The PDK used here is IHP SG13G2 with a modified .lib file: the timing, capacitance and power values were changed, while the .lef, .gds and wire RC files are unchanged. All results below are for the modified .lib, and differ from what the original PDK gives.

<file path="src/rtl/fifo_cdc_pkg.sv">
// Shared helpers for the dual-clock FIFO pointer blocks: Gray/binary conversion
// and the smallest legal parameter values.
package fifo_cdc_pkg;

  localparam int MIN_FIFO_DEPTH  = 2;
  localparam int MIN_SYNC_STAGES = 2;
  localparam int PTR_MAX_W       = 32;

  // Callers zero-extend their pointer to PTR_MAX_W and cast the result back down.
  function automatic logic [PTR_MAX_W-1:0] bin2gray(input logic [PTR_MAX_W-1:0] b);
    return b ^ (b >> 1);
  endfunction

  function automatic logic [PTR_MAX_W-1:0] gray2bin(input logic [PTR_MAX_W-1:0] g);
    logic [PTR_MAX_W-1:0] b;
    b[PTR_MAX_W-1] = g[PTR_MAX_W-1];
    for (int i = PTR_MAX_W - 2; i >= 0; i--) begin
      b[i] = b[i+1] ^ g[i];
    end
    return b;
  endfunction

endpackage

</file>
<file path="src/rtl/fifo_wptr_full_lvl_if.sv">
// Write-side bundle between the producer, the write-pointer block and the read domain.
interface fifo_wptr_full_lvl_if #(
  parameter int FIFO_DEPTH = 4
);
  localparam int A = $clog2(FIFO_DEPTH);
  localparam int P = A + 1;

  // Handshake: wr_en is the request, wr_ack = wr_en & ~full is the accept, and
  // the RAM writes wr_addr on every wr_clk edge where wr_ack is high; a request
  // without accept is dropped (not held) and flagged on overflow.
  logic         wr_en;
  logic [P-1:0] af_thresh;
  logic         ovf_clr;
  logic [P-1:0] rptr_gray_async;
  logic         wr_ack;
  logic [A-1:0] wr_addr;
  logic [P-1:0] wptr_bin;
  logic [P-1:0] wptr_gray;
  logic         full;
  logic         almost_full;
  logic [P-1:0] wr_level;
  logic         overflow;

  modport master (
    output wr_en, af_thresh, ovf_clr, rptr_gray_async,
    input  wr_ack, wr_addr, wptr_bin, wptr_gray, full, almost_full, wr_level, overflow
  );

  modport slave (
    input  wr_en, af_thresh, ovf_clr, rptr_gray_async,
    output wr_ack, wr_addr, wptr_bin, wptr_gray, full, almost_full, wr_level, overflow
  );

endinterface

</file>
<file path="src/rtl/fifo_ptr_sync.sv">
// Plain flop-chain synchronizer for a Gray pointer crossing into this clock domain.
module fifo_ptr_sync #(
  parameter int WIDTH  = 3,
  parameter int STAGES = 2
) (
  input  logic             clk,
  input  logic             rst_n,
  input  logic [WIDTH-1:0] d,
  output logic [WIDTH-1:0] q
);

  logic [WIDTH-1:0] chain [STAGES];

  always_ff @(posedge clk or negedge rst_n) begin
    if (!rst_n) begin
      for (int i = 0; i < STAGES; i++) chain[i] <= '0;
    end else begin
      chain[0] <= d;
      for (int i = 1; i < STAGES; i++) chain[i] <= chain[i-1];
    end
  end

  assign q = chain[STAGES-1];

endmodule

</file>
<file path="src/rtl/fifo_wptr_full_lvl.sv">
// Write-domain pointer, full/almost-full, level and sticky overflow for the CDC FIFO.
module fifo_wptr_full_lvl
  import fifo_cdc_pkg::*;
#(
  parameter int FIFO_DEPTH  = 4,
  parameter int SYNC_STAGES = 2
) (
  input  logic                  wr_clk,
  input  logic                  wr_rst_n,
  fifo_wptr_full_lvl_if.slave   bus
);

  localparam int A = $clog2(FIFO_DEPTH);
  localparam int P = A + 1;

  if (FIFO_DEPTH < MIN_FIFO_DEPTH || (FIFO_DEPTH & (FIFO_DEPTH - 1)) != 0) begin : g_bad_depth
    $fatal(1, "fifo_wptr_full_lvl: FIFO_DEPTH must be a power of two >= 2");
  end
  if (SYNC_STAGES < MIN_SYNC_STAGES) begin : g_bad_sync
    $fatal(1, "fifo_wptr_full_lvl: SYNC_STAGES must be >= 2");
  end

  logic [P-1:0] rgray_sync;
  logic [P-1:0] rbin_sync;
  logic [P-1:0] wbin_next;
  logic [P-1:0] wgray_next;
  logic [P-1:0] lvl_next;
  logic         ack;

  logic [P-1:0] wptr_bin_q;
  logic [P-1:0] wptr_gray_q;
  logic [P-1:0] level_q;
  logic         full_q;
  logic         af_q;
  logic         ovf_q;

  fifo_ptr_sync #(
    .WIDTH  (P),
    .STAGES (SYNC_STAGES)
  ) u_rptr_sync (
    .clk   (wr_clk),
    .rst_n (wr_rst_n),
    .d     (bus.rptr_gray_async),
    .q     (rgray_sync)
  );

  // Level uses the lagging read pointer, so it can only over-report occupancy.
  always_comb begin
    ack        = bus.wr_en & ~full_q;
    rbin_sync  = P'(gray2bin(PTR_MAX_W'(rgray_sync)));
    wbin_next  = wptr_bin_q + P'(ack);
    wgray_next = P'(bin2gray(PTR_MAX_W'(wbin_next)));
    lvl_next   = wbin_next - rbin_sync;
  end

  always_ff @(posedge wr_clk or negedge wr_rst_n) begin
    if (!wr_rst_n) begin
      wptr_bin_q  <= '0;
      wptr_gray_q <= '0;
      level_q     <= '0;
      full_q      <= 1'b0;
      af_q        <= 1'b0;
      ovf_q       <= 1'b0;
    end else begin
      wptr_bin_q  <= wbin_next;
      wptr_gray_q <= wgray_next;
      level_q     <= lvl_next;
      full_q      <= (lvl_next == P'(FIFO_DEPTH));
      af_q        <= (lvl_next >= bus.af_thresh);
      // A new overflow event outranks a clear in the same cycle.
      ovf_q       <= (bus.wr_en & full_q) | (ovf_q & ~bus.ovf_clr);
    end
  end

  assign bus.wr_ack      = ack;
  assign bus.wr_addr     = wptr_bin_q[A-1:0];
  assign bus.wptr_bin    = wptr_bin_q;
  assign bus.wptr_gray   = wptr_gray_q;
  assign bus.wr_level    = level_q;
  assign bus.full        = full_q;
  assign bus.almost_full = af_q;
  assign bus.overflow    = ovf_q;

endmodule

</file>
<file path="src/flat_wrapper.sv">
// flat-port wrapper written by rule: the top's interface ports become plain ports
module fifo_wptr_full_lvl_flat import fifo_cdc_pkg::*;
#(
  parameter int FIFO_DEPTH  = 4,
  parameter int SYNC_STAGES = 2
)
  (wr_clk, wr_rst_n, bus_wr_en, bus_af_thresh, bus_ovf_clr, bus_rptr_gray_async, bus_wr_ack, bus_wr_addr, bus_wptr_bin, bus_wptr_gray, bus_full, bus_almost_full, bus_wr_level, bus_overflow);
  fifo_wptr_full_lvl_if #(.FIFO_DEPTH(FIFO_DEPTH)) bus_i ();
  input  logic wr_clk;
  input  logic wr_rst_n;
  input wire logic [$bits(bus_i.wr_en)-1:0] bus_wr_en;
  input wire logic [$bits(bus_i.af_thresh)-1:0] bus_af_thresh;
  input wire logic [$bits(bus_i.ovf_clr)-1:0] bus_ovf_clr;
  input wire logic [$bits(bus_i.rptr_gray_async)-1:0] bus_rptr_gray_async;
  output wire logic [$bits(bus_i.wr_ack)-1:0] bus_wr_ack;
  output wire logic [$bits(bus_i.wr_addr)-1:0] bus_wr_addr;
  output wire logic [$bits(bus_i.wptr_bin)-1:0] bus_wptr_bin;
  output wire logic [$bits(bus_i.wptr_gray)-1:0] bus_wptr_gray;
  output wire logic [$bits(bus_i.full)-1:0] bus_full;
  output wire logic [$bits(bus_i.almost_full)-1:0] bus_almost_full;
  output wire logic [$bits(bus_i.wr_level)-1:0] bus_wr_level;
  output wire logic [$bits(bus_i.overflow)-1:0] bus_overflow;
  assign bus_i.wr_en = bus_wr_en;
  assign bus_i.af_thresh = bus_af_thresh;
  assign bus_i.ovf_clr = bus_ovf_clr;
  assign bus_i.rptr_gray_async = bus_rptr_gray_async;
  assign bus_wr_ack = bus_i.wr_ack;
  assign bus_wr_addr = bus_i.wr_addr;
  assign bus_wptr_bin = bus_i.wptr_bin;
  assign bus_wptr_gray = bus_i.wptr_gray;
  assign bus_full = bus_i.full;
  assign bus_almost_full = bus_i.almost_full;
  assign bus_wr_level = bus_i.wr_level;
  assign bus_overflow = bus_i.overflow;
  fifo_wptr_full_lvl #(.FIFO_DEPTH(FIFO_DEPTH), .SYNC_STAGES(SYNC_STAGES)) u_core (.wr_clk(wr_clk), .wr_rst_n(wr_rst_n), .bus(bus_i));
endmodule
</file>
<file path="config.mk">
export PLATFORM = ihp-sg13g2
export DESIGN_NAME = fifo_wptr_full_lvl_flat
export DESIGN_NICKNAME = d
export VERILOG_FILES = /design/src/rtl/fifo_cdc_pkg.sv /design/src/rtl/fifo_wptr_full_lvl_if.sv /design/src/rtl/fifo_ptr_sync.sv /design/src/rtl/fifo_wptr_full_lvl.sv /design/src/flat_wrapper.sv
export SDC_FILE = /design/constraint.sdc
export NUM_CORES = 1
export LEC_CHECK = 0
export ABC_AREA = 1
export BUFFER_PORTS_ARGS = -buffer_cell sg13g2_buf_2
export CAP_MARGIN = 15
export CORE_AREA = 25 25 88 91
export CTS_CLUSTER_DIAMETER = 80
export CTS_CLUSTER_SIZE = 8
export DETAILED_ROUTE_END_ITERATION = 8
export DIE_AREA = 0 0 113 116
export LIB_FILES = /design/modified/sg13g2_stdcell_typ_1p20V_25C.lib
export MAX_ROUTING_LAYER = Metal4
export SLEW_MARGIN = 20
export SYNTH_ARGS = -nofsm -noshare
export SYNTH_HDL_FRONTEND = slang
export SYNTH_SLANG_ARGS = --single-unit
</file>
<file path="constraint.sdc">
create_clock -name wr_clk -period 1.2 [get_ports wr_clk]
set_input_delay 0.06 -clock wr_clk [delete_from_list [all_inputs] [get_ports wr_clk]]
set_output_delay 0.06 -clock wr_clk [all_outputs]
set_load 0.05 [all_outputs]
</file>
<file path="ihp-sg13g2_excerpts/config.mk">
# Excerpt of ihp-sg13g2/config.mk
# A value set with ?= is a default, which the design's own settings replace.
export DONT_USE_CELLS += \
sg13g2_lgcp_1 \
sg13g2_sighold \
sg13g2_slgcp_1 \
sg13g2_dfrbp_2
export CORE_MARGIN ?= 17.5
export PLACE_DENSITY ?= 0.65
export MIN_ROUTING_LAYER    ?= Metal2
export MAX_ROUTING_LAYER    ?= Metal5
</file>
<file path="ihp-sg13g2_excerpts/tech.lef">
# Excerpt of ihp-sg13g2/lef/sg13g2_tech.lef
LAYER Metal2
  TYPE ROUTING ;
  DIRECTION VERTICAL ;
  PITCH 0.48 ;
  WIDTH 0.20 ;
END Metal2
LAYER Metal3
  TYPE ROUTING ;
  DIRECTION HORIZONTAL ;
  PITCH 0.42 ;
  WIDTH 0.20 ;
END Metal3
LAYER Metal4
  TYPE ROUTING ;
  DIRECTION VERTICAL ;
  PITCH 0.48 ;
  WIDTH 0.20 ;
END Metal4
LAYER Metal5
  TYPE ROUTING ;
  DIRECTION HORIZONTAL ;
  PITCH 0.42 ;
  WIDTH 0.20 ;
END Metal5
# Excerpt of ihp-sg13g2/lef/sg13g2_stdcell.lef
SITE CoreSite
  CLASS CORE ;
  SIZE 0.48 BY 3.78 ;
END CoreSite
</file>
<file path="ihp-sg13g2_excerpts/setRC.tcl">
# Excerpt of ihp-sg13g2/setRC.tcl
# Resistance in kohm and capacitance in pF, per um of wire. Final timing uses extracted values instead.
set_layer_rc -layer Metal2 -resistance 2.53519E-03 -capacitance 1.69121E-04
set_layer_rc -layer Metal3 -resistance 1.54329E-03 -capacitance 1.82832E-04
set_layer_rc -layer Metal4 -resistance 6.31424E-04 -capacitance 1.66454E-04
set_layer_rc -layer Metal5 -resistance 6.84051E-04 -capacitance 8.57431E-05
set_wire_rc -signal -resistance 2.07259E-03 -capacitance 1.73072E-04
set_wire_rc -clock -resistance 2.48603E-03 -capacitance 1.44812E-04
</file>
<file path="ihp-sg13g2_excerpts/modified/cells.lib">
/* modified .lib: these are not the original PDK's values */
/* Excerpt of the modified library that the flow read. It holds, for a selection of cell families,
   the type with the most total area after synthesis of the first run. It also covers part of the
   worst setup path after layout of the first run. Some of that path's arcs have their delay table,
   with only the index points near the path's slews and loads. Where several tables fit an arc's
   edges, the slowest sets its delay; tables that set no delay on this path are left out. The other
   tables are samples, cut to their first index points. Everything else is left out. */
/* /design/modified/sg13g2_stdcell_typ_1p20V_25C.lib (modified) */
library (sg13g2_stdcell_typ_1p20V_25C) {
  delay_model : table_lookup;
  capacitive_load_unit (1,pf);
  leakage_power_unit : "1pW";
  time_unit : "1ns";
  voltage_unit : "1V";
  nom_voltage : 1.2;
  power_lut_template (POWER_7x7ds1) {
    variable_1 : input_transition_time;
    variable_2 : total_output_net_capacitance;
  }
  lu_table_template (TIMING_DELAY_7x7ds1) {
    variable_1 : input_net_transition;
    variable_2 : total_output_net_capacitance;
  }
  power_lut_template (passive_POWER_7x1ds1) {
    variable_1 : input_transition_time;
  }
  cell (sg13g2_a21oi_1) {
    area : 9.072;
    cell_leakage_power : 91.5816;
    pin (Y) {
      direction : "output";
      function : "!((A1*A2)+B1)";
      timing () {
        related_pin : "A1";
        timing_sense : negative_unate;
        timing_type : combinational;
        cell_rise (TIMING_DELAY_7x7ds1) {
          index_1 ("0.0186, 0.0966, 0.174");
          index_2 ("0.001, 0.0234");
          values ( \
            "0.0567613, 0.216231", \
            "0.0879038, 0.255506", \
            "0.104951, 0.288527" \
          );
        }
      }
    }
    pin (A1) {
      direction : "input";
      capacitance : 0.00274267;
      rise_capacitance : 0.00271719;
      fall_capacitance : 0.00276815;
    }
    pin (A2) {
      direction : "input";
      capacitance : 0.00277504;
      rise_capacitance : 0.0028172;
      fall_capacitance : 0.00273288;
    }
    pin (B1) {
      direction : "input";
      capacitance : 0.00261924;
      rise_capacitance : 0.00268341;
      fall_capacitance : 0.00255509;
    }
  }
  cell (sg13g2_buf_1) {
    area : 7.2576;
    cell_leakage_power : 87.1504;
    pin (X) {
      direction : "output";
      function : "A";
      timing () {
        related_pin : "A";
        timing_sense : positive_unate;
        timing_type : combinational;
        cell_rise (TIMING_DELAY_7x7ds1) {
          index_1 ("0.0186, 0.0966, 0.174");
          index_2 ("0.001, 0.0234, 0.039");
          values ( \
            "0.0626231, 0.145297, 0.200203", \
            "0.104548, 0.188027, 0.243023", \
            "0.130773, 0.215182, 0.270072" \
          );
        }
      }
    }
    pin (A) {
      direction : "input";
      capacitance : 0.00237656;
      rise_capacitance : 0.00240737;
      fall_capacitance : 0.00234575;
    }
  }
  cell (sg13g2_dfrbpq_1) {
    area : 48.9888;
    cell_leakage_power : 464.57;
    pin (Q) {
      direction : "output";
      function : "IQ";
    }
    pin (CLK) {
      direction : "input";
      capacitance : 0.00299125;
      rise_capacitance : 0.0032069;
      fall_capacitance : 0.00273967;
      internal_power () {
        rise_power (passive_POWER_7x1ds1) {
          index_1 ("0.0186, 0.0966, 0.174");
          values ( \
            "0.00784323, 0.00756895, 0.0075877" \
          );
        }
      }
    }
    pin (D) {
      direction : "input";
      capacitance : 0.00153319;
      rise_capacitance : 0.00152229;
      fall_capacitance : 0.0015441;
    }
    pin (RESET_B) {
      direction : "input";
      capacitance : 0.00549359;
      rise_capacitance : 0.00550432;
      fall_capacitance : 0.00548465;
    }
    ff (IQ,IQN) {
      clear : "RESET_B'";
      clocked_on : "CLK";
      next_state : "D";
    }
  }
  cell (sg13g2_dfrbpq_2) {
    area : 50.8032;
    pin (Q) {
      direction : "output";
      function : "IQ";
      timing () {
        related_pin : "CLK";
        timing_sense : non_unate;
        timing_type : rising_edge;
        cell_fall (TIMING_DELAY_7x7ds1) {
          index_1 ("0.0186, 0.0966");
          index_2 ("0.001, 0.0468");
          values ( \
            "0.173468, 0.238336", \
            "0.212548, 0.277341" \
          );
        }
      }
    }
    pin (CLK) {
      direction : "input";
      capacitance : 0.00300138;
      rise_capacitance : 0.0032174;
      fall_capacitance : 0.00274937;
    }
    pin (D) {
      direction : "input";
      capacitance : 0.00153714;
      rise_capacitance : 0.0015264;
      fall_capacitance : 0.0015479;
    }
    pin (RESET_B) {
      direction : "input";
      capacitance : 0.00554118;
      rise_capacitance : 0.00555237;
      fall_capacitance : 0.00553186;
    }
    ff (IQ,IQN) {
      clear : "RESET_B'";
      clocked_on : "CLK";
      next_state : "D";
    }
  }
  cell (sg13g2_inv_1) {
    area : 5.4432;
    cell_leakage_power : 90.0946;
    pin (Y) {
      direction : "output";
      function : "!(A)";
    }
    pin (A) {
      direction : "input";
      capacitance : 0.00249468;
      rise_capacitance : 0.0025397;
      fall_capacitance : 0.00244967;
    }
  }
  cell (sg13g2_inv_4) {
    area : 10.8864;
    pin (Y) {
      direction : "output";
      function : "!(A)";
      timing () {
        related_pin : "A";
        timing_sense : negative_unate;
        timing_type : combinational;
        cell_rise (TIMING_DELAY_7x7ds1) {
          index_1 ("0.0186, 0.0966");
          index_2 ("0.001, 0.0936, 0.156");
          values ( \
            "0.018381, 0.0928506, 0.140598", \
            "0.0341726, 0.139506, 0.189101" \
          );
        }
      }
    }
    pin (A) {
      direction : "input";
      capacitance : 0.00976236;
      rise_capacitance : 0.0099374;
      fall_capacitance : 0.00958723;
    }
  }
  cell (sg13g2_nand2_1) {
    area : 7.2576;
    cell_leakage_power : 95.0574;
    pin (Y) {
      direction : "output";
      function : "!(A*B)";
      timing () {
        related_pin : "A";
        timing_sense : negative_unate;
        timing_type : combinational;
        cell_fall (TIMING_DELAY_7x7ds1) {
          index_1 ("0.0966, 0.174");
          index_2 ("0.001, 0.0234");
          values ( \
            "0.0693399, 0.216935", \
            "0.0861622, 0.263569" \
          );
        }
      }
      internal_power () {
        related_pin : "B";
        rise_power (POWER_7x7ds1) {
          index_1 ("0.0186, 0.0966");
          index_2 ("0.001, 0.0234");
          values ( \
            "0.00130434, 0.001403", \
            "0.00120234, 0.00131197" \
          );
        }
      }
    }
    pin (A) {
      direction : "input";
      capacitance : 0.00210673;
      rise_capacitance : 0.00213718;
      fall_capacitance : 0.00207628;
    }
    pin (B) {
      direction : "input";
      capacitance : 0.00217403;
      rise_capacitance : 0.0022601;
      fall_capacitance : 0.00208795;
    }
  }
  cell (sg13g2_nor2_2) {
    area : 10.8864;
    cell_leakage_power : 112.785;
    pin (Y) {
      direction : "output";
      function : "!(A+B)";
      timing () {
        related_pin : "B";
        timing_sense : negative_unate;
        timing_type : combinational;
        cell_rise (TIMING_DELAY_7x7ds1) {
          index_1 ("0.174, 0.3294, 0.6408");
          index_2 ("0.001, 0.0234");
          values ( \
            "0.0963263, 0.2505", \
            "0.119028, 0.317745", \
            "0.148834, 0.413106" \
          );
        }
      }
    }
    pin (A) {
      direction : "input";
      capacitance : 0.00429446;
      rise_capacitance : 0.00426062;
      fall_capacitance : 0.00432829;
    }
    pin (B) {
      direction : "input";
      capacitance : 0.0041472;
      rise_capacitance : 0.00425583;
      fall_capacitance : 0.00403856;
    }
  }
  cell (sg13g2_o21ai_1) {
    area : 9.072;
    cell_leakage_power : 82.316;
    pin (Y) {
      direction : "output";
      function : "!((A1+A2)*B1)";
      timing () {
        related_pin : "A1";
        timing_sense : negative_unate;
        timing_type : combinational;
        cell_rise (TIMING_DELAY_7x7ds1) {
          index_1 ("0.0186, 0.0966, 0.174");
          index_2 ("0.001, 0.0234, 0.039");
          values ( \
            "0.0882308, 0.295188, 0.436899", \
            "0.12586, 0.337962, 0.480047", \
            "0.150327, 0.37457, 0.517175" \
          );
        }
      }
    }
    pin (A1) {
      direction : "input";
      capacitance : 0.0034727;
      rise_capacitance : 0.00356811;
      fall_capacitance : 0.00337729;
    }
    pin (A2) {
      direction : "input";
      capacitance : 0.00344082;
      rise_capacitance : 0.00363337;
      fall_capacitance : 0.00324827;
    }
    pin (B1) {
      direction : "input";
      capacitance : 0.00330592;
      rise_capacitance : 0.00339861;
      fall_capacitance : 0.00321323;
    }
  }
  cell (sg13g2_xnor2_1) {
    area : 14.5152;
    cell_leakage_power : 262.935;
    pin (Y) {
      direction : "output";
      function : "!(A^B)";
      internal_power () {
        related_pin : "B";
        rise_power (POWER_7x7ds1) {
          index_1 ("0.0186, 0.0966");
          index_2 ("0.001, 0.0234, 0.039");
          values ( \
            "0.00453416, 0.00451531, 0.00441244", \
            "0.00434196, 0.00443182, 0.00440998" \
          );
        }
      }
    }
    pin (A) {
      direction : "input";
      capacitance : 0.00421634;
      rise_capacitance : 0.00424124;
      fall_capacitance : 0.00419145;
    }
    pin (B) {
      direction : "input";
      capacitance : 0.00381623;
      rise_capacitance : 0.00383221;
      fall_capacitance : 0.00380026;
    }
  }
  cell (sg13g2_xor2_1) {
    area : 14.5152;
    pin (X) {
      direction : "output";
      function : "(A^B)";
      timing () {
        related_pin : "B";
        timing_sense : positive_unate;
        timing_type : combinational;
        when : "!A";
        cell_rise (TIMING_DELAY_7x7ds1) {
          index_1 ("0.0966, 0.174");
          index_2 ("0.001, 0.0234, 0.039");
          values ( \
            "0.104052, 0.232099, 0.31993", \
            "0.124919, 0.25304, 0.34086" \
          );
        }
      }
    }
    pin (A) {
      direction : "input";
      capacitance : 0.00430895;
      rise_capacitance : 0.00436024;
      fall_capacitance : 0.00425766;
    }
    pin (B) {
      direction : "input";
      capacitance : 0.00385171;
      rise_capacitance : 0.00391258;
      fall_capacitance : 0.00379084;
    }
  }
}
</file>
# results with the modified .lib
# Cells and area after synthesis of the first run, for the excerpt's cell types
[synth_cell_usage] lib_cell="dfrbpq_1" count=17 total_area_um2=832.8
[synth_cell_usage] lib_cell="xnor2_1" count=12 total_area_um2=174.2
[synth_cell_usage] lib_cell="nand2_1" count=9 total_area_um2=65.3
[synth_cell_usage] lib_cell="inv_1" count=10 total_area_um2=54.4
[synth_cell_usage] lib_cell="a21oi_1" count=3 total_area_um2=27.2
[synth_cell_usage] lib_cell="buf_1" count=3 total_area_um2=21.8
[synth_cell_usage] lib_cell="o21ai_1" count=2 total_area_um2=18.1
[synth_cell_usage] lib_cell="xor2_1" count=1 total_area_um2=14.5
[synth_cell_usage] lib_cell="inv_4" count=1 total_area_um2=10.9
[synth_cell_usage] lib_cell="nor2_2" count=1 total_area_um2=10.9
[synth_cell_usage] lib_cell="other types (5)" count=5 total_area_um2=50.8
[synth_cell_usage] lib_cell="all cells" count=64 total_area_um2=1281.0

# Worst setup path after layout of the first run, arc by arc
# With extracted wires. A load is pins plus wire; the timer also models wire resistance, so a delay can differ from the table's value at that load.
[layout_launch] path_type="register to register" launch_clk_at_ns=0.2483
[layout_path_arcs] lib_cell="dfrbpq_2" pins="CLK->Q" edges="rise->fall" wire_delay_in_ns=0.0000 in_slew_ns=0.0715 fanout=2 output_load_pF=0.0128 cell_delay_ns=0.2167
[layout_path_arcs] lib_cell="inv_4" pins="A->Y" edges="fall->rise" wire_delay_in_ns=0.0001 in_slew_ns=0.0342 fanout=2 output_load_pF=0.0063 cell_delay_ns=0.0262
[layout_path_arcs] lib_cell="nand3_1" pins="A->Y" edges="rise->fall" wire_delay_in_ns=0.0001 in_slew_ns=0.0186 fanout=4 output_load_pF=0.0165 cell_delay_ns=0.1809
[layout_path_arcs] lib_cell="nor2_2" pins="B->Y" edges="fall->rise" wire_delay_in_ns=0.0002 in_slew_ns=0.2018 fanout=1 output_load_pF=0.0047 cell_delay_ns=0.1269
[layout_path_arcs] lib_cell="xnor2_1" pins="B->Y" edges="rise->rise" wire_delay_in_ns=0.0000 in_slew_ns=0.1029 fanout=2 output_load_pF=0.0084 cell_delay_ns=0.1221
[layout_path_arcs] lib_cell="xor2_1" pins="B->X" edges="rise->rise" wire_delay_in_ns=0.0001 in_slew_ns=0.1032 fanout=1 output_load_pF=0.0075 cell_delay_ns=0.1428
[layout_path_arcs] lib_cell="xnor2_1" pins="A->Y" edges="rise->rise" wire_delay_in_ns=0.0001 in_slew_ns=0.0864 fanout=3 output_load_pF=0.0097 cell_delay_ns=0.1283
[layout_path_arcs] lib_cell="nand2_1" pins="A->Y" edges="rise->fall" wire_delay_in_ns=0.0001 in_slew_ns=0.1102 fanout=1 output_load_pF=0.0027 cell_delay_ns=0.0838
[layout_path_arcs] lib_cell="nand2_1" pins="A->Y" edges="fall->rise" wire_delay_in_ns=0.0000 in_slew_ns=0.0580 fanout=1 output_load_pF=0.0047 cell_delay_ns=0.0599
[layout_path_arcs] lib_cell="nand2_2" pins="A->Y" edges="rise->fall" wire_delay_in_ns=0.0000 in_slew_ns=0.0519 fanout=1 output_load_pF=0.0036 cell_delay_ns=0.0561
[layout_path_end] t_arrival_ns=1.3926 required_ns=1.3398 path_slack_ns=-0.0528

# results with the modified .lib
==> results of run 1 <==
==> final cells by class <==
cell class              count  area, um^2
inverters                  11        65.3
flip-flops and latches     17         836
clock buffers               8        72.6
repair buffers             38         365
multi-input cells          33         361
fillers                   260        2310
==> worst reg2reg max path, delay by kind of cell (launching register included) <==
family	cells	stage delay, ps
and+or+nand+nor	5	510
buffers and inverters	1	30
DFF	1	220
xor gates and xnor gates	3	390
==> timing repair <==
action	in CTS	in global routing
hold buffers	5	0
pin swaps	0	0
setup endpoints to repair	2	3
hold endpoints to repair	5	0
setup buffers	1	1
==> registers in the layout, indices dropped and copies added (netlist names) <==
| name | cells |
|---|---|
| u_core.bus.almost_full | 1 |
| u_core.bus.full | 1 |
| u_core.bus.overflow | 1 |
| u_core.bus.wptr_bin | 3 |
| u_core.bus.wptr_gray | 2 |
| u_core.bus.wr_level | 3 |
| u_core.u_rptr_sync.chain | 3 |
| u_core.u_rptr_sync.q | 3 |
==> cell families after synthesis <==
family	share of synthesized area, %
DFF	65.0
and+or+nand+nor	9.92
buffers and inverters	6.80
xor gates and xnor gates	14.7
AOI/OAI and AO/OA	3.54
==> through the flow <==
stage	total power, mW	area [um^2]	worst slack (ps)
after global placement	1.65	1530	7.34
final	1.86	1700	-52.8
after detailed placement	1.66	1530	-47.1
after global routing	1.99	1700	-148
after floorplan	1.43	1280	-42.2
after CTS	1.88	1690	-68.4
==> metal layers <==
metal	GRT usage, %	vias to the layer above	wire (um)	share of wire, %
Metal5	-	-	0	0
Metal4	0	0	11	0.48
Metal3	4.48	6	1060	46
Metal2	6.19	206	1220	53
Metal1	-	289	-	-
==> cells in the final DEF, fill, tap and decap left out, types with 2 or more instances in the layout <==
| cell | instances |
|---|---|
| nand2_1 | 9 |
| dfrbpq_1 | 15 |
| buf_2 | 32 |
| dfrbpq_2 | 2 |
| inv_1 | 10 |
| a21oi_1 | 3 |
| o21ai_1 | 2 |
| xnor2_1 | 12 |
| buf_1 | 9 |
| dlygate4sd3_1 | 5 |
==> worst paths after layout <==
path	startpoint	end	slack (ps)
worst max-delay path	u_core.bus.full$_DFF_PN0_	u_core.bus.almost_full$_DFF_PN0_	-50
worst min-delay path	bus_wr_en	u_core.bus.overflow$_DFF_PN0_	30
worst max register to register	u_core.bus.full$_DFF_PN0_	u_core.bus.almost_full$_DFF_PN0_	-50
worst min register to register	u_core.u_rptr_sync.chain[3]$_DFF_PN0_	u_core.u_rptr_sync.q[0]$_DFF_PN0_	210
max in group asynchronous	wr_rst_n	u_core.bus.wptr_bin[2]$_DFF_PN0_	360
min in group asynchronous	wr_rst_n	u_core.bus.wr_level[1]$_DFF_PN0_	470
==> synthesized netlist by cell type <==
library cell  count
dfrbpq_1         17
xnor2_1          12
inv_1            10
nand2_1           9
a21oi_1           3
buf_1             3
o21ai_1           2
inv_4             1
nand2_2           1
nand2b_2          1
nand3_1           1
nor2_1            1
nor2_2            1
nor3_1            1
xor2_1            1
==> report_power, final <==
group          switching [mW]  internal [mW]
Clock                   0.131         0.0711
Combinational           0.691          0.205
Sequential             0.0347          0.727
==> impl_metrics.env, run 1 <==
export IMPL_slew_viol_final=0
export IMPL_hold_ws_ps=29.5
export IMPL_syn_to_final_growth_pct=32.7
export IMPL_gp_congestion=0.631
export IMPL_die_x_um=113
export IMPL_finalCritPeriodShare_pct=104
export IMPL_clkLatencyLatePin_ps=250
export IMPL_numCtsBuffers=5
export IMPL_hold_class="in2reg"
export IMPL_slowest_stage="dfrbpq_2"
export IMPL_place_inst=92
export IMPL_grt_max_degree=9
export IMPL_antenna_left=0
export IMPL_crit_path_end_kind="flop"
export IMPL_grt_usage_pct=3.63
export IMPL_vias=501
export IMPL_post_route_util_pct=42.4
export IMPL_coreArea_um2=4010
export IMPL_crit_type="reg2reg"
export IMPL_synthCells=64
export IMPL_layout_drive_gt1_share_pct=35.5
export IMPL_grt_pass1_vias=541
export IMPL_drt_iter0_drc=24
export IMPL_worstPathArrival_ps=1390
export IMPL_grt_overflow=0
export IMPL_instances_no_fill=107
export IMPL_htreeDepth=2
export IMPL_antennaDiodeCount=0
export IMPL_grt_pass1_wl_um=3440
export IMPL_via_per_inst=4.68
export IMPL_rr_worst_depth=9
export IMPL_syn_num_nets=74
export IMPL_n_tap_cell=0
export IMPL_whs_path_depth=3
export IMPL_slew_headroom_pct=88.6
export IMPL_first_pass_iters=4
export IMPL_dieArea_um2=13100
export IMPL_post_drt_wl_per_cell_um=21.4
export IMPL_netlist_area_leader_share_pct=65.0
export IMPL_fmax_ghz=0.798
export IMPL_cts_tree="done"
export IMPL_initial_core_util_pct=31.9
export IMPL_drv_fanout=0
export IMPL_tns_ps=-52.8
export IMPL_wirelength_um=2290
export IMPL_hpwl_um=1860
export IMPL_path_depth=9
export IMPL_die_h_um=116
export IMPL_rows=17
export IMPL_ys_seq_area_share_pct=65.0
export IMPL_io_pins=25
export IMPL_max_stage_delay_ps=220
export IMPL_crit_required_ps=1340
export IMPL_irDropWorstVdd_v=0.00533
export IMPL_start_kind="flop"
export IMPL_rsz0062_at_grt="true"
export IMPL_syn_avg_cell_area_um2=20.0
export IMPL_clockBufferDepth=2
export IMPL_cp_top_family="simple AND/OR/NAND/NOR gates"
export IMPL_skew_ps=7.03
export IMPL_syn_area_um2=1280
export IMPL_p_per_area_nw_per_um2=1090
export IMPL_finalSetupViolCount=1
export IMPL_yosysWarnings=1
export IMPL_port_buffers=24
export IMPL_path_buf_inv=1
export IMPL_leakagePower_nw=135
export IMPL_synth_seq_cells=17
export IMPL_cts_sinks=17
export IMPL_antenna_found_initial=0
export IMPL_synth_top_area_cell="dfrbpq_1"
export IMPL_drc=0
export IMPL_violations="setup timing"
export IMPL_synth_cell_types=15
export IMPL_cts_clk_slew_worst_paths_ps=70
export IMPL_crit_path_max_fanout=4
export IMPL_layout_min_cycle_time_ps=1250
export IMPL_clock_root_buffer="buf_2"
export IMPL_worst_slack_ps=-52.8
export IMPL_synthTopCellsByArea="dfrbpq_1, xnor2_1, nand2_1"
export IMPL_status="complete, but fails checks"
export IMPL_fin_nets=116
export IMPL_tightest_slew_ps=286
export IMPL_cap_viol_max_count=0
export IMPL_hold_viol_final=0
export IMPL_cts_resized=0
export IMPL_crit_chain="inv_4 -> nand3_1 -> nor2_2 -> xnor2_1 -> xor2_1 -> xnor2_1 -> nand2_1 -> nand2_1 -> nand2_2"
(Power assumes the default switching activity.)
==> run 2, diff against run 1 <==
- SETUP_SLACK_MARGIN: unset -> 0.3
# results with the modified .lib
==> impl_metrics.env, run 2 (synthesized netlist as in run 1, its figures left out) <==
export IMPL_wirelength_um=2370
export IMPL_clock_root_buffer="buf_2"
export IMPL_clkLatencyLatePin_ps=250
export IMPL_path_depth=9
export IMPL_htreeDepth=2
export IMPL_n_tap_cell=0
export IMPL_cp_top_family="simple AND/OR/NAND/NOR gates"
export IMPL_worst_r2r_startpoint="u_core.bus.full$_DFF_PN0_"
export IMPL_first_pass_iters=4
export IMPL_irDropWorstVdd_v=0.00666
export IMPL_drc=0
export IMPL_finalSetupViolCount=2
export IMPL_tightest_slew_ps=213
export IMPL_layout_drive_gt1_share_pct=38.2
export IMPL_syn_to_final_growth_pct=38.1
export IMPL_coreArea_um2=4010
export IMPL_slowest_stage="dfrbpq_2"
export IMPL_max_stage_delay_ps=220
export IMPL_cap_viol_max_count=0
export IMPL_path_buf_inv=1
export IMPL_rr_worst_depth=9
export IMPL_grt_pass1_vias=564
export IMPL_rows=17
export IMPL_final_cell_mix="buf_2, dfrbpq_1, xnor2_1, buf_1, inv_1"
export IMPL_status="complete, but fails checks"
export IMPL_drv_fanout=0
export IMPL_via_per_inst=4.45
export IMPL_grt_usage_pct=3.79
export IMPL_worstPathArrival_ps=1410
export IMPL_gp_congestion=0.633
export IMPL_numCtsBuffers=5
export IMPL_crit_chain="inv_4 -> nand3_1 -> nor2_2 -> xnor2_1 -> xor2_1 -> xnor2_1 -> nand2_1 -> nand2_1 -> nand2_2"
export IMPL_antenna_found_initial=0
export IMPL_instances_no_fill=110
export IMPL_cts_sinks=17
export IMPL_grt_max_degree=9
export IMPL_vias=490
export IMPL_port_buffers=24
export IMPL_hold_viol_final=0
export IMPL_worst_slack_ps=-69.4
export IMPL_slew_viol_final=0
export IMPL_place_inst=92
export IMPL_grt_overflow=0
export IMPL_antennaDiodeCount=0
export IMPL_min_to="u_core.bus.overflow$_DFF_PN0_"
export IMPL_multiInputGateArea_um2=370
export IMPL_fin_nets=119
export IMPL_place_area_um2=1530
export IMPL_start_kind="flop"
export IMPL_hpwl_um=1790
export IMPL_finalCritPeriodShare_pct=106
export IMPL_skew_ps=3.67
export IMPL_die_x_um=113
export IMPL_die_h_um=116
export IMPL_antenna_left=0
export IMPL_cts_tree="done"
export IMPL_crit_type="reg2reg"
export IMPL_post_route_util_pct=44.1
export IMPL_crit_required_ps=1340
export IMPL_r2r_setup_slack_ps=-70
export IMPL_whs_path_depth=3
export IMPL_cts_clk_slew_worst_paths_ps=70
export IMPL_layout_min_cycle_time_ps=1270
export IMPL_crit_path_max_fanout=4
export IMPL_rr_endpoint="u_core.bus.almost_full$_DFF_PN0_"
export IMPL_leakagePower_nw=135
export IMPL_slew_headroom_pct=91.5
export IMPL_hold_ws_ps=34.5
export IMPL_p_per_area_nw_per_um2=1090
export IMPL_violations="setup timing"
export IMPL_drt_iter0_drc=41
export IMPL_rsz0062_at_grt="true"
export IMPL_dieArea_um2=13100
export IMPL_min_from="bus_wr_en"
export IMPL_grt_pass1_wl_um=3700
export IMPL_post_drt_wl_per_cell_um=21.6
export IMPL_nFillCells=247
export IMPL_crit_path_end_kind="flop"
export IMPL_fin_area_um2=1770
export IMPL_clockBufferDepth=2
export IMPL_hold_class="in2reg"
export IMPL_layout_commonest_cell="buf_2"
export IMPL_initial_core_util_pct=31.9
export IMPL_io_pins=25
export IMPL_fmax_ghz=0.788
export IMPL_seqCellArea_um2=836
run 2: changes by cell type in the layout (fill, tap and decap cells not counted), sizes merged:
cell         before  now
buf              41   45
dlygate4sd3       5    4
run 2: power breakdown:
group,switching (mW),internal (mW)
clock,0.133,0.0711
sequential,0.0450,0.728
combinational,0.706,0.248
run 2: cell type report:
cell class                      count  area share [%]
Clock buffer                        8            4.10
Inverter                           11            3.79
Multi-Input combinational cell     33            20.9
Sequential cell                    17            47.3
Timing Repair Buffer               41            23.9
run 2: what timing repair did:
item | 4_1_cts | 5_1_grt
pin swaps | 3 | 4
setup buffers | 3 | 3
hold buffers | 4 | 0
hold endpoints to repair | 4 | 0
gates cloned | 0 | 0
gates resized for setup | 1 | 8
setup endpoints to repair | 5 | 10
run 2: metal layers:
metal   up-vias  routed length, um  part of all wire [%]  track usage (%)
Metal5        -                  0                     0                -
Metal3        2               1080                    45             4.65
Metal1      293                  -                     -                -
Metal2      195               1290                    54             6.50
Metal4        0                  7                  0.30                0
run 2: worst max-delay path by stage:
stage | start | end | slack (ps)
2_1_floorplan | u_core.bus.wptr_bin[0]$_DFF_PN0_ | u_core.bus.almost_full$_DFF_PN0_ | -40
3_3_place_gp | u_core.bus.full$_DFF_PN0_ | u_core.bus.almost_full$_DFF_PN0_ | 10
3_5_place_dp | u_core.bus.full$_DFF_PN0_ | u_core.bus.almost_full$_DFF_PN0_ | -40
4_1_cts | u_core.bus.full$_DFF_PN0_ | u_core.bus.almost_full$_DFF_PN0_ | -60
5_1_grt | u_core.bus.wptr_bin[0]$_DFF_PN0_ | u_core.bus.almost_full$_DFF_PN0_ | -190
6_report | u_core.bus.full$_DFF_PN0_ | u_core.bus.almost_full$_DFF_PN0_ | -70
run 2: tightest hold or removal path: stages:
cell and delay [ps]:
buf_2 80, nand2_1 60, o21ai_1 60
run 2: per-stage QoR:
step           setup slack (ps)  setup TNS (ps)  power (mW)
2_1_floorplan             -42.2           -42.2        1.43
3_3_place_gp               13.2               0        1.66
3_5_place_dp              -41.3           -41.3        1.66
4_1_cts                   -63.2           -63.2        1.90
5_1_grt                    -185            -431        2.08
6_report                  -69.4           -90.6        1.93
==> run 3, diff against run 2 <==
- SETUP_SLACK_MARGIN: 0.3 -> 0.4
# results with the modified .lib
==> impl_metrics.env, run 3 (synthesized netlist as in run 1, its figures left out) <==
export IMPL_max_stage_delay_ps=220
export IMPL_worstPathArrival_ps=1400
export IMPL_cts_sinks=17
export IMPL_grt_usage_pct=3.76
export IMPL_hpwl_um=1850
export IMPL_n_tap_cell=0
export IMPL_antenna_found_initial=0
export IMPL_skew_ps=7.13
export IMPL_drc=0
export IMPL_nFillCells=247
export IMPL_crit_path_end="u_core.bus.almost_full$_DFF_PN0_"
export IMPL_power_mw=1.96
export IMPL_startpoint="u_core.bus.full$_DFF_PN0_"
export IMPL_crit_path_max_fanout=4
export IMPL_antenna_left=0
export IMPL_status="complete, but fails checks"
export IMPL_tightest_slew_ps=282
export IMPL_dieArea_um2=13100
export IMPL_post_route_util_pct=45.4
export IMPL_p_int_mw=1.08
export IMPL_rsz0062_at_grt="true"
export IMPL_die_h_um=116
export IMPL_io_pins=25
export IMPL_crit_path_end_kind="flop"
export IMPL_cap_viol_max_count=0
export IMPL_grt_pass1_wl_um=3580
export IMPL_irDropWorstVdd_v=0.00807
export IMPL_clkPwrFrac_pct=10.3
export IMPL_grt_pass1_vias=542
export IMPL_cts_tree="done"
export IMPL_rows=17
export IMPL_antennaDiodeCount=0
export IMPL_finalSetupViolCount=2
export IMPL_finalCritPeriodShare_pct=105
export IMPL_start_kind="flop"
export IMPL_violations="setup timing"
export IMPL_crit_type="reg2reg"
export IMPL_p_switching_mw=0.879
export IMPL_grt_overflow=0
export IMPL_drv_fanout=0
export IMPL_initial_core_util_pct=31.9
export IMPL_cts_clk_slew_worst_paths_ps=70
export IMPL_via_per_inst=4.50
export IMPL_fmax_ghz=0.795
export IMPL_layout_drive_gt1_share_pct=41.3
export IMPL_first_pass_iters=3
export IMPL_clock_root_buffer="buf_2"
export IMPL_final_cell_mix="buf_2, dfrbpq_1, xnor2_1"
export IMPL_p_seq_share_pct=39.9
export IMPL_syn_to_final_growth_pct=42.1
export IMPL_wirelength_um=2310
export IMPL_rr_endpoint="u_core.bus.almost_full$_DFF_PN0_"
export IMPL_layout_min_cycle_time_ps=1260
export IMPL_slowest_stage="dfrbpq_2"
export IMPL_p_per_area_nw_per_um2=1080
export IMPL_grt_max_degree=9
export IMPL_vias=491
export IMPL_multiInputGateArea_um2=372
export IMPL_worst_slack_ps=-57.2
export IMPL_slew_headroom_pct=88.8
export IMPL_drt_iter0_drc=10
export IMPL_numCtsBuffers=5
export IMPL_worst_r2r_startpoint="u_core.bus.full$_DFF_PN0_"
export IMPL_hold_ws_ps=42.0
export IMPL_fin_nets=118
export IMPL_coreArea_um2=4010
export IMPL_swShare_pct=44.9
export IMPL_hold_class="in2reg"
export IMPL_dpl_worst_slack_ps=-30.8
export IMPL_gp_congestion=0.627
export IMPL_r2r_setup_slack_ps=-60
export IMPL_leakagePower_nw=133
export IMPL_clkLatencyLatePin_ps=250
export IMPL_rr_worst_depth=9
export IMPL_port_buffers=24
export IMPL_layout_commonest_cell="buf_2"
export IMPL_slew_viol_final=0
export IMPL_post_drt_wl_per_cell_um=21.2
export IMPL_die_x_um=113
export IMPL_pwr_share_comb_pct=49.8
export IMPL_crit_required_ps=1340
export IMPL_crit_chain="inv_4 -> nand3_1 -> nor2_2 -> xnor2_1 -> xor2_1 -> xnor2_1 -> nand2_1 -> nand2_2 -> nand2_2"
export IMPL_htreeDepth=2
export IMPL_seqCellArea_um2=838
export IMPL_clockBufferDepth=2
export IMPL_hold_viol_final=0
run 3: cell types whose count changed in the layout (fill, tap and decap cells not counted), sizes merged:
cell and delta:
buf -2, dlygate4sd3 +1
run 3: worst min path at each step:
stage	start	endpoint	slack, ps	cells past startpoint
after global placement	bus_rptr_gray_async[2]	u_core.u_rptr_sync.chain[5]$_DFF_PN0_	170	1
final	bus_wr_en	u_core.bus.overflow$_DFF_PN0_	40	3
after CTS	bus_wr_en	u_core.bus.overflow$_DFF_PN0_	20	3
after floorplan	bus_rptr_gray_async[0]	u_core.u_rptr_sync.chain[3]$_DFF_PN0_	90	0
after global routing	bus_wr_en	u_core.bus.overflow$_DFF_PN0_	30	3
after detailed placement	bus_rptr_gray_async[2]	u_core.u_rptr_sync.chain[5]$_DFF_PN0_	170	1
run 3: cell type report:
type	instances	area share, %
clock buffers	8	3.99
inverters	11	3.69
multi-input cells	33	20.4
flip-flops and latches	17	46.1
repair buffers	40	25.8
run 3: per-stage QoR:
stage          area, um^2  TNS, ps  instances
6_report             1820    -86.6        109
5_1_grt              1820     -419        109
4_1_cts              1760    -61.0        106
3_5_place_dp         1530    -30.8         92
3_3_place_gp         1530        0         92
2_1_floorplan        1280    -42.2         64
run 3: repair_timing:
action | CTS | global route
endpoints found under the hold margin | 5 | 0
hold buffers | 5 | 0
setup endpoints to repair | 12 | 16
cloned | 0 | 0
setup buffers | 1 | 3
resized for setup | 11 | 8
pin swaps | 1 | 4
run 3: metal layers:
metal / wire, um / up-vias / global-route usage [%]
Metal5: 0 / - / -
Metal4: 9 / 0 / 0
Metal3: 1070 / 2 / 4.62
Metal2: 1230 / 197 / 6.43
Metal1: - / 292 / -
run 3: critical path, delay by kind of cell, from the launching register on:
family | cells | cell delay (ps)
xor gates and xnor gates | 3 | 380
buffers and inverters | 1 | 30
DFF | 1 | 220
and+or+nand+nor | 5 | 540
run 3: power groups by stage:
stage	logic [mW]	clock network, mW	registers [mW]
5_1_grt	1.08	0.232	0.792
4_1_cts	0.951	0.212	0.773
3_3_place_gp	0.872	0	0.781
6_report	0.974	0.201	0.782
2_1_floorplan	0.375	0	1.05
3_5_place_dp	0.882	0	0.783
